$ cat config.mk
export PLATFORM = ihp-sg13g2
export DESIGN_NAME = fg_prog_sequencer
export DESIGN_NICKNAME = d
export VERILOG_FILES = /design/src/rtl/fg_prog_pkg.sv /design/src/rtl/fg_prog_timer.sv /design/src/rtl/fg_prog_sequencer.sv
export SDC_FILE = /design/constraint.sdc
export NUM_CORES = 1
export LEC_CHECK = 0
export ABC_AREA = 1
export ABC_CLOCK_PERIOD_IN_PS = 4320
export BUFFER_PORTS_ARGS = -buffer_cell sg13g2_buf_2
export CAP_MARGIN = 20
export CORE_MARGIN = 24
export CORE_UTILIZATION = 60
export DETAILED_ROUTE_END_ITERATION = 10
export PLACE_DENSITY = 0.85
export SYNTH_ARGS = -nofsm -noshare
export SYNTH_HDL_FRONTEND = slang
export SYNTH_HIERARCHICAL = 1
export SYNTH_SLANG_ARGS = --single-unit
export TNS_END_PERCENT = 10
$ cat constraint.sdc
create_clock -name clk -period 4.32 [get_ports clk]
set_input_delay 0.432 -clock clk [delete_from_list [all_inputs] [get_ports clk]]
set_output_delay 0.432 -clock clk [all_outputs]
set_load 0.02 [all_outputs]
$ cat src/rtl/fg_prog_pkg.sv
// Shared types and sizes for the floating-gate program sequencer.
// Holds the FSM state enum and the frame address widths.
package fg_prog_pkg;

  localparam int DRAIN_BITS  = 5;
  localparam int GATE_BITS   = 2;
  localparam int PULSE_CNT_W = 8;

  typedef enum logic [2:0] {
    S_IDLE,
    S_SELECT,
    S_SETTLE,
    S_PULSE,
    S_RECOVER,
    S_RELEASE
  } state_t;

endpackage

$ cat src/rtl/fg_prog_timer.sv
// Loadable down-counter with terminal-count flag.
// One instance times settle, pulse-high and recovery intervals.
module fg_prog_timer #(
  parameter int W = 16
) (
  input  logic         clk,
  input  logic         rst_n,
  input  logic         load,
  input  logic [W-1:0] load_val,
  output logic         tc
);

  logic [W-1:0] cnt;

  always_ff @(posedge clk or negedge rst_n) begin
    if (!rst_n) begin
      cnt <= '0;
    end else if (load) begin
      cnt <= load_val;
    end else if (cnt != '0) begin
      cnt <= cnt - 1'b1;
    end
  end

  assign tc = (cnt == '0);

endmodule

$ cat src/rtl/fg_prog_sequencer.sv
// Floating-gate program pulse sequencer driving the frame decoders.
// Optional FG_PROG_ABORT_EN adds an abort input that ends a command early.
module fg_prog_sequencer
  import fg_prog_pkg::*;
#(
  parameter int SETTLE_CYC = 16,
  parameter int WIDTH_W    = 16
) (
  input  logic                   clk,
  input  logic                   rst_n,
  input  logic                   cmd_valid,
  output logic                   cmd_ready,
  input  logic [DRAIN_BITS-1:0]  cmd_drain,
  input  logic [GATE_BITS-1:0]   cmd_gate,
  input  logic [PULSE_CNT_W-1:0] cmd_pulses,
  input  logic [WIDTH_W-1:0]     cmd_width,
`ifdef FG_PROG_ABORT_EN
  input  logic                   abort,
`endif
  output logic [DRAIN_BITS-1:0]  drain_b,
  output logic [GATE_BITS-1:0]   gate_b,
  output logic                   drain_enable,
  output logic                   gate_enable,
  output logic                   prog,
  output logic                   run,
  output logic                   busy,
  output logic                   done
);

  localparam int TW = (WIDTH_W > 8) ? WIDTH_W : 8;

  state_t                 state;
  state_t                 state_n;
  logic [DRAIN_BITS-1:0]  drain_q;
  logic [GATE_BITS-1:0]   gate_q;
  logic [WIDTH_W-1:0]     width_q;
  logic [WIDTH_W-1:0]     width_m1;
  logic [PULSE_CNT_W-1:0] pulse_q;
  logic                   en_q;
  logic                   tmr_load;
  logic [TW-1:0]          tmr_val;
  logic                   tmr_tc;
  logic                   pulse_dec;
  logic [TW-1:0]          settle_val;
  logic [TW-1:0]          width_val;

  assign settle_val = TW'(SETTLE_CYC - 1);
  assign width_m1   = width_q - WIDTH_W'(1);
  // A zero width still yields a one-cycle pulse.
  assign width_val  = (width_q == '0) ? '0 : TW'(width_m1);

  fg_prog_timer #(
    .W(TW)
  ) u_timer (
    .clk      (clk),
    .rst_n    (rst_n),
    .load     (tmr_load),
    .load_val (tmr_val),
    .tc       (tmr_tc)
  );

  always_comb begin
    state_n   = state;
    tmr_load  = 1'b0;
    tmr_val   = '0;
    pulse_dec = 1'b0;
    unique case (state)
      S_IDLE: begin
        if (cmd_valid) state_n = S_SELECT;
      end
      S_SELECT: begin
        if (pulse_q == '0) begin
          state_n = S_RELEASE;
        end else begin
          state_n  = S_SETTLE;
          tmr_load = 1'b1;
          tmr_val  = settle_val;
        end
      end
      S_SETTLE: begin
        if (tmr_tc) begin
          state_n   = S_PULSE;
          tmr_load  = 1'b1;
          tmr_val   = width_val;
          pulse_dec = 1'b1;
        end
      end
      S_PULSE: begin
        if (tmr_tc) begin
          state_n  = S_RECOVER;
          tmr_load = 1'b1;
          tmr_val  = settle_val;
        end
      end
      S_RECOVER: begin
        if (tmr_tc) begin
          if (pulse_q != '0) begin
            state_n   = S_PULSE;
            tmr_load  = 1'b1;
            tmr_val   = width_val;
            pulse_dec = 1'b1;
          end else begin
            state_n = S_RELEASE;
          end
        end
      end
      S_RELEASE: begin
        state_n = S_IDLE;
      end
      default: begin
        state_n = S_IDLE;
      end
    endcase
`ifdef FG_PROG_ABORT_EN
    if (abort && (state inside {S_SELECT, S_SETTLE, S_PULSE, S_RECOVER})) begin
      state_n   = S_RELEASE;
      tmr_load  = 1'b0;
      pulse_dec = 1'b0;
    end
`endif
  end

  always_ff @(posedge clk or negedge rst_n) begin
    if (!rst_n) begin
      state   <= S_IDLE;
      drain_q <= '0;
      gate_q  <= '0;
      width_q <= '0;
      pulse_q <= '0;
      en_q    <= 1'b0;
    end else begin
      state <= state_n;
      en_q  <= (state_n == S_PULSE);
      if (state == S_IDLE && cmd_valid) begin
        drain_q <= cmd_drain;
        gate_q  <= cmd_gate;
        width_q <= cmd_width;
        pulse_q <= cmd_pulses;
      end else if (pulse_dec) begin
        pulse_q <= pulse_q - 1'b1;
      end
    end
  end

  assign cmd_ready    = (state == S_IDLE);
  assign busy         = (state != S_IDLE);
  assign prog         = (state inside {S_SELECT, S_SETTLE, S_PULSE, S_RECOVER});
  assign run          = !prog;
  assign done         = (state == S_RELEASE);
  assign drain_b      = drain_q;
  assign gate_b       = gate_q;
  assign drain_enable = en_q;
  assign gate_enable  = en_q;

endmodule

==> impl_metrics.tcl, run 1 <==
set metrics [dict create \
    antenna_found_initial 0 \
    crit_fanout 8 \
    drtPass1Iterations 4 \
    tritoncts "built" \
    antenna_cells 0 \
    ys_seq_area_share_pct 48.7 \
    outcome "complete, no violations" \
    fp-row-count 23 \
    grt_pass1_wl_um 14100 \
    htree_levels 3 \
    die_width_um 140 \
    syn_area_per_cell_um2 15.1 \
    setup_violations 0 \
    pin_count 48 \
    core_area_um2 8010 \
    grt.total_usage_pct 6.32 \
    rsz0062_at_grt "false" \
    layout-drive-gt1-share_pct 17.6 \
    power.density_nw_per_um2 140 \
    wirelength_metal2_um 4730 \
    final.min_clock_period_ps 2810 \
    whs_path_depth 2 \
    vias_per_cell 5.92 \
    routed_wl_um 8750 \
    synth_nets 374 \
    nNetsFinal 440 \
    clkTransAtPathRegs_ps 50 \
    root_buffer "buf_4" \
    final_max_slew_viol_count 0 \
    yosysUniqueCellTypes 28 \
    cts_buffers 9 \
    drc 0 \
    clock-sinks 51 \
    ctsHoldBuffers 0 \
    start_util_pct 64.0 \
    tightest_slew_ps 282 \
    ctsResizeCount 0 \
    finalHoldViolCount 0 \
    synth_warnings 4 \
    hp-class "register to register" \
    skew_ps 10.9 \
    synth_ff_type "dfrbpq_1" \
    max_freq_ghz 0.356 \
    port-buffer-count 47 \
    cp_data_required_time_ps 4420 \
    gp_congestion 0.505 \
    slew-limit-headroom_pct 88.8 \
    cts_setup_buffers 0 \
    drt_iter0_drc 199 \
    grt_max_degree 9 \
    arrival_ps 2910 \
    maxCapViolations 0 \
    nWellTaps 0 \
    cp-end-kind "register" \
    irDropWorstVdd_v 0.00203 \
    synth_area_um2 5130 \
    wl_per_cell_um 21.4 \
    die_y_um 140 \
    hold_slack_ps 306 \
    hpwlAfterDp_um 6960 \
    insertion_delay_ps 230 \
    first_global_vias 2372 \
    dieArea_um2 19700 \
    fin_crit_sh_pct 65.1 \
    antenna_left 0 \
    worst-setup-path-type "register to register" \
    fin_setup_tns_ps 0 \
    rr_worst_depth 17 \
    drv_fanout 0 \
    grt_overflow 0 \
    syn_to_final_growth_pct 11.5 \
    routed-wl-metal4_um 309 \
    p_leak_nw 172 \
    synthCells 340 \
    clock_path_buffers 2 \
    ys_seq_elements 51 \
    wl_metal3_um 3700 \
    vias 2422 \
    crit_path_start_kind "register" \
]
kinds of logic after synthesis:
kind of cell              share of synthesized area (%)
and+or+nand+nor                                    23.5
AOI/OAI and AO/OA                                  12.7
buffers and inverters                              7.25
DFF                                                48.7
muxes                                              4.99
xor gates and xnor gates                           2.83
worst max-delay path, stage by stage, from the launching register on:
cell and delay (ps):
dfrbpq_1 200, nor2_2 120, nand4_1 250, nor3_2 200, nand3_1 180, nor3_2 130
nand3_1 140, nor3_2 120, nand2_2 80, inv_1 70, inv_1 80, nor4_1 230
o21ai_1 150, o21ai_1 150, buf_1 220, buf_1 180, nand2_1 90, a21oi_1 100
path summary, 6_finish.rpt:
path                             endpoint      startpoint  slack (ps)
max in group asynchronous      width_q[9]           rst_n        3390
max reg2reg                u_timer/cnt[5]  u_timer/cnt[0]        1510
min reg2reg                    pulse_q[2]      pulse_q[2]         310
min                            pulse_q[2]      pulse_q[2]         310
max                        u_timer/cnt[5]  u_timer/cnt[0]        1510
min in group asynchronous      pulse_q[4]           rst_n         400
flip-flops by register name, indices dropped and copies added (netlist names):
name and cells:
state 3, width_q 16, gate_b 2, drain_b 5, pulse_q 8, u_timer/cnt 16
drain_enable 1
cells in the mapped netlist (2+ instances only):
| library cell | number | area (um2) |
|---|---|---|
| nor2_1 | 23 | 167 |
| mux2_1 | 13 | 236 |
| nor3_1 | 6 | 54.4 |
| inv_1 | 43 | 234 |
| and2_1 | 3 | 27.2 |
| nand2_1 | 61 | 443 |
| nand4_1 | 4 | 43.5 |
| nor2b_1 | 2 | 18.1 |
| a21oi_1 | 44 | 399 |
| a21o_1 | 4 | 50.8 |
| nand3b_1 | 3 | 38.1 |
| nor3_2 | 5 | 81.6 |
| a21oi_2 | 2 | 29.0 |
| o21ai_1 | 19 | 172 |
| nand3_1 | 18 | 163 |
| nand2b_1 | 5 | 45.4 |
| buf_1 | 8 | 58.1 |
| buf_8 | 3 | 70.8 |
| nor4_1 | 2 | 21.8 |
| xnor2_1 | 9 | 131 |
| nor2_2 | 4 | 43.5 |
| nand2_2 | 3 | 32.7 |
| dfrbpq_1 | 51 | 2500 |
per-layer routing:
layer	share of wire, %	global-route usage (%)
Metal2	54	16.9
Metal3	42	9.18
Metal4	3.5	0.0704
Metal5	0	0
power by group:
group | switching [W] | internal, W
Sequential | 0 | 0.000602
Combinational | 0.00000837 | 0.00000836
Clock | 0.000101 | 0.0000803
layout make-up:
class	count	area, um2
sequential	51	2500
fill	401	2290
multi-input combinational	234	2260
timing repair buffer	67	572
inverter	43	234
clock buffer	9	131
clock inverter	5	27.2
per-stage QoR:
step	power [W]	worst slack [ps]	area, um2	utilization [%]	instances
3_5_place_dp	0.000627	1590	5560	69.4	395
2_1_floorplan	0.000611	2090	5130	-	340
4_1_cts	0.000804	1530	5720	71.4	409
3_3_place_gp	0.000627	1740	5560	69.4	395
5_1_grt	0.000822	1110	5720	71.4	409
6_report	0.000801	1510	5720	71.4	409
layout by cell type, fill, tap and decap left out, drive strengths merged:
cell type and instances:
nor2 27, nand3 18, a21oi 46, and3 1, xnor2 9, inv 48
nand2 64, nand3b 3, nor3 11, xor2 1, nand4 4, mux2 14
buf 76, a21o 4, nor4 2, o21ai 19, and2 3, dfrbpq 51
nor2b 2, nand2b 6
(Power assumes the default switching activity.)
==> run 2: changes to the inputs <==
- ABC_AREA: 1 -> 0
- ABC_CLOCK_PERIOD_IN_PS: 4320 -> 2400
- CORE_UTILIZATION: 60 -> 52
- PLACE_DENSITY: 0.85 -> 0.78
- clock period: 4.32 -> 2.4 ns (I/O delays scaled with it)
==> run 2 against run 1 <==
Final cell count shrank 6.4%. Sequential power increased by 81%. First-iteration DRC count decreased by 13%. Flip-flop and latch count did not move. Largest cell class unchanged. Largest power group unchanged.
==> impl_metrics.tcl, run 2 <==
set metrics [dict create \
    syn_area_per_cell_um2 16.8 \
    htree_levels 3 \
    synthCells 314 \
    p_leak_nw 281 \
    grt_overflow 0 \
    ys_seq_elements 51 \
    dieArea_um2 22100 \
    max_freq_ghz 0.458 \
    switching_power_w 0.000203 \
    routed_wl_um 9230 \
    vias_per_cell 6.39 \
    grt_max_degree 9 \
    critPathLaunch "u_timer/cnt[11]" \
    setup_violations 0 \
    crit_path_start_kind "register" \
    cts_setup_buffers 0 \
    synth_comb_area_leader "simple AND/OR/NAND/NOR gates" \
    ctsHoldBuffers 0 \
    nNetsFinal 414 \
    synth-compound-area-share_pct 12.5 \
    routed-wl-metal4_um 247 \
    skew_ps 7.38 \
    first_global_vias 2608 \
    synth_warnings 4 \
    cts_buffers 9 \
    tritoncts "built" \
    rsz0062_at_grt "false" \
    synth_ff_type "dfrbpq_1" \
    worst-setup-path-type "register to register" \
    root_buffer "buf_4" \
    nFillCells 528 \
    cp_data_required_time_ps 2490 \
    layout-drive-gt1-share_pct 17.2 \
    dp_slack_ps 194 \
    synth-xor-area-share_pct 3.57 \
    drt_iter0_drc 173 \
    core_area_um2 9860 \
    antenna_cells 0 \
    clkTransAtPathRegs_ps 50 \
    r2r-start "u_timer/cnt[11]" \
    finalHoldViolCount 0 \
    wl_per_cell_um 24.1 \
    p_clk_share_pct 22.8 \
    outcome "complete, no violations" \
    hold_start "cmd_pulses[7]" \
    drc 0 \
    grt_pass1_wl_um 15200 \
    vias 2448 \
    clock-sinks 51 \
    cp-end-kind "register" \
    pwr-share-seq_pct 75.1 \
    yosys-top-cells-count "51 x dfrbpq_1, 37 x o21ai_1, 29 x nand2_1, 24 x mux2_1, 23 x nor2_1" \
    power.density_nw_per_um2 250 \
    synth_nets 348 \
    clock_path_buffers 2 \
    arrival_ps 2270 \
    maxCapViolations 0 \
    yosys.cell_count.top_type "dfrbpq_1" \
    gp_congestion 0.493 \
    port-buffer-count 47 \
    swShare_pct 13.9 \
    reg.largest.list "u_timer/cnt: 16 flops, width_q: 16 flops, pulse_q: 8 flops" \
    yosysUniqueCellTypes 33 \
    setup_ws_ps 218 \
    final.min_clock_period_ps 2180 \
    start_util_pct 53.6 \
    fin_crit_sh_pct 90.9 \
    netlist_top_cells_area "dfrbpq_1 47%, mux2_1 8.2%, o21ai_1 6.4%, nand2_1 4.0%, a21oi_1 3.6%" \
    combPwrFrac_pct 2.1 \
    antenna_found_initial 0 \
    wl_metal3_um 4220 \
    synth_area_leader_cell "dfrbpq_1" \
    tightest_slew_ps 456 \
    synth.area.mux_share_pct 8.63 \
    intPower_w 0.00125 \
    ys_seq_area_share_pct 47.3 \
    crit_fanout 7 \
    reg2reg_slack_ps 220 \
    synth.top_cell.area_share_pct 47.3 \
    fp-row-count 26 \
    drv_fanout 0 \
    die_width_um 149 \
    die_y_um 149 \
    irDropWorstVdd_v 0.00241 \
    syn_to_final_growth_pct 10.4 \
    grt.total_usage_pct 5.94 \
    synthSimpleGateAreaFrac_pct 22.4 \
    hp-class "primary input to register" \
    insertion_delay_ps 230 \
    hold_slack_ps 163 \
    nWellTaps 0 \
    drtPass1Iterations 4 \
    wirelength_metal2_um 4750 \
    final_max_slew_viol_count 0 \
    final_common_cell "dfrbpq_1" \
    ctsResizeCount 0 \
    slew-limit-headroom_pct 81.8 \
    synth_area_um2 5280 \
    fin_setup_tns_ps 0 \
    layout_common_cells "51 x dfrbpq_1, 47 x buf_2, 37 x o21ai_1" \
    pin_count 48 \
    hpwlAfterDp_um 7220 \
    antenna_left 0 \
]
==> run 2: kinds of logic (layout without fill, tap and decap cells) <==
| logic type | after synthesis | count (layout) |
|---|---|---|
| XOR/XNOR | 13 | 13 |
| multiplexers | 25 | 25 |
| AND/OR/NAND/NOR | 125 | 125 |
| AO/OA/AOI/OAI | 69 | 69 |
| buffers and inverters | 31 | 100 |
| flip-flops | 51 | 51 |
==> run 2: area by class of cell <==
class                           count  area (um2)  share of cell area [%]
Multi-Input combinational cell    232        2490                    42.8
Sequential cell                    51        2500                    42.9
Clock buffer                        9         131                    2.24
Inverter                           17        92.5                    1.59
Timing Repair Buffer               69         586                    10.1
Clock inverter                      5        27.2                   0.467
==> run 2: metrics by stage <==
step	utilization, %	area [um2]	total power [W]	std cells
6_report	59.1	5830	0.00146	383
3_5_place_dp	57.5	5670	0.00114	369
5_1_grt	59.1	5830	0.00150	383
4_1_cts	59.1	5830	0.00147	383
2_1_floorplan	-	5280	0.00111	314
3_3_place_gp	57.5	5670	0.00114	369
==> run 2: power by group through the flow <==
| stage | logic [W] | clock network [W] | registers, W |
|---|---|---|---|
| floorplan | 0.000000197 | 0 | 0.00111 |
| global placement | 0.0000299 | 0 | 0.00111 |
| detailed placement | 0.0000309 | 0 | 0.00111 |
| CTS | 0.0000310 | 0.000342 | 0.00109 |
| global route | 0.0000336 | 0.000379 | 0.00109 |
| finish | 0.0000307 | 0.000332 | 0.00109 |
==> run 2: final timing paths <==
kind,to,depth (start not counted)
setup / recovery,u_timer/cnt[13],12
hold / removal,pulse_q[7],3
setup reg to reg,u_timer/cnt[13],12
hold reg to reg,drain_b[0],1
max in group asynchronous,u_timer/cnt[4],3
min in group asynchronous,state[1],1
==> run 2: worst max-delay path, stage by stage, from the launching register on <==
cell,delay [ps]
dfrbpq_1,210
nor4_1,240
nand2_1,210
nor2_2,180
inv_1,120
nor2_1,140
nand2_1,110
o21ai_1,150
buf_1,190
buf_1,160
or2_1,110
a21oi_1,40
nor4_1,160
==> run 2: routing by layer <==
| metal | vias up | GRT usage (%) | part of all wire (%) |
|---|---|---|---|
| Metal3 | 61 | 9.72 | 46 |
| Metal1 | 1279 | - | - |
| Metal5 | - | 0 | 0.033 |
| Metal4 | 2 | 0 | 2.7 |
| Metal2 | 1106 | 14.6 | 51 |
==> run 3: changes to the inputs <==
- CELL_PAD_IN_SITES_DETAIL_PLACEMENT: default -> 1
- CELL_PAD_IN_SITES_GLOBAL_PLACEMENT: default -> 1
- CORE_UTILIZATION: 52 -> 41
- CTS_CLUSTER_SIZE: default -> 8
- PLACE_DENSITY: 0.78 -> default
- PLACE_DENSITY_LB_ADDON: default -> 0.1
- REMOVE_ABC_BUFFERS: default -> 1
==> run 3 against run 2 <==
Flip-flop and latch count stayed put. First-iteration DRC count down 50%. Non-clock buffer count is 3 higher. Die area up 18%. Via count shrank 1.7%. Cell area grew 0.37%. Register-to-register slack gained 99 ps. Clock power increased by 1%. Critical path type unchanged.
==> impl_metrics.tcl, run 3 (synthesis results as in run 2) <==
set metrics [dict create \
    first_global_vias 2681 \
    rsz0062_at_grt "false" \
    setup_violations 0 \
    layout_common_cells "51 x dfrbpq_1, 47 x buf_2, 37 x o21ai_1" \
    tightest_slew_ps 373 \
    core_area_um2 12400 \
    crit_path_start_kind "register" \
    clkTransAtPathRegs_ps 50 \
    root_buffer "buf_4" \
    maxCapViolations 0 \
    insertion_delay_ps 240 \
    die_y_um 161 \
    hold_path_end "width_q[13]" \
    grt_overflow 0 \
    routed_wl_um 10100 \
    antenna_found_initial 0 \
    cp_data_required_time_ps 2480 \
    port-buffer-count 47 \
    vias_per_cell 6.23 \
    nWellTaps 0 \
    irDropWorstVdd_v 0.00229 \
    fin_crit_sh_pct 86.8 \
    hp-class "primary input to register" \
    critPathTopFamily "simple AND/OR/NAND/NOR gates" \
    antenna_left 0 \
    hpwlAfterDp_um 8170 \
    outcome "complete, no violations" \
    gp_congestion 0.525 \
    clock_path_buffers 2 \
    arrival_ps 2170 \
    drtPass1Iterations 4 \
    crit_buf_inv 3 \
    p_leak_nw 401 \
    fin_setup_tns_ps 0 \
    skew_ps 7.62 \
    multi_input_area_um2 2490 \
    final.min_clock_period_ps 2080 \
    reg2reg_slack_ps 320 \
    drv_fanout 0 \
    htree_levels 3 \
    finalHoldViolCount 0 \
    pin_count 48 \
    syn_to_final_growth_pct 10.8 \
    critPathMaxStageDelay_ps 230 \
    whs_path_depth 3 \
    drc 0 \
    vias 2406 \
    power.density_nw_per_um2 250 \
    final_max_slew_viol_count 0 \
    final_common_cell "dfrbpq_1" \
    worstReg2RegEnd "u_timer/cnt[6]" \
    nNetsFinal 417 \
    drt_iter0_drc 87 \
    seq_area_um2 2500 \
    hold_start "cmd_width[13]" \
    grt_pass1_wl_um 16500 \
    rr_worst_depth 11 \
    crit_fanout 8 \
    cp_cell_sequence "nor3_1 -> nand2_1 -> nor2_2 -> inv_1 -> nor2_1 -> nand2_1 -> o21ai_1 -> buf_1 -> buf_1 -> a21oi_1 -> a221oi_1" \
    dieArea_um2 26100 \
    r2r-start "u_timer/cnt[8]" \
    cp-end-kind "register" \
    fp-row-count 29 \
    start_util_pct 42.5 \
    nFillCells 871 \
    tritoncts "built" \
    wl_per_cell_um 26.2 \
    grt.total_usage_pct 5.49 \
    setup_ws_ps 316 \
    grt_max_degree 9 \
    antenna_cells 0 \
    ctsHoldBuffers 0 \
    slowest_stage "buf_1" \
    cts_buffers 9 \
    die_width_um 161 \
    clock-sinks 51 \
    layout-drive-gt1-share_pct 17.1 \
    slew-limit-headroom_pct 85.1 \
    dp_slack_ps 227 \
    reg.largest.list "u_timer/cnt: 16 flops, width_q: 16 flops, pulse_q: 8 flops" \
    worst-setup-path-type "register to register" \
    max_freq_ghz 0.480 \
]
## run 3: report_power, final
part / internal (W) / switching, W
combinational: 0.0000151 / 0.0000158
sequential: 0.00109 / 0
clock: 0.000145 / 0.000191
total: 0.00125 / 0.000207
## run 3: worst max path at each step
stage | from | to | slack [ps] | cells past startpoint
2_1_floorplan | u_timer/cnt[0] | u_timer/cnt[13] | 50 | 8
3_3_place_gp | u_timer/cnt[0] | u_timer/cnt[2] | 400 | 10
3_5_place_dp | u_timer/cnt[8] | u_timer/cnt[6] | 230 | 11
4_1_cts | u_timer/cnt[11] | u_timer/cnt[6] | 200 | 11
5_1_grt | u_timer/cnt[0] | u_timer/cnt[6] | 100 | 11
6_report | u_timer/cnt[8] | u_timer/cnt[6] | 320 | 11
## run 3: cell type report
cell class | count | area share, %
clock inverter | 5 | 0.465
sequential | 51 | 42.7
multi-input combinational | 232 | 42.6
timing repair buffer | 72 | 10.4
inverter | 17 | 1.58
clock buffer | 9 | 2.23
## run 3: per-layer routing
metal	wire, um	GRT usage, %	vias to the layer above
Metal1	-	-	1290
Metal2	5560	13.9	1112
Metal3	4520	8.64	4
Metal4	18	0	0
Metal5	0	0	-
## run 3: metrics by stage
step	cells	util [%]	power (W)	hold WS, ps	instance area [um2]
6_report	386	47.1	0.00146	158	5850
5_1_grt	386	47.1	0.00151	137	5850
4_1_cts	386	47.1	0.00147	148	5850
3_5_place_dp	372	45.8	0.00114	313	5690
3_3_place_gp	372	45.8	0.00114	306	5690
2_1_floorplan	300	-	0.00111	279	5080
## run 3: what timing repair did
action | 4_1_cts | 5_1_grt
endpoints found under the setup margin | 0 | 1
setup buffers | 0 | 0
resized for setup | 0 | 1
## run 3: tightest hold or removal path: stages
cell	delay (ps)
buf_2	60
nand2_1	30
o21ai_1	40
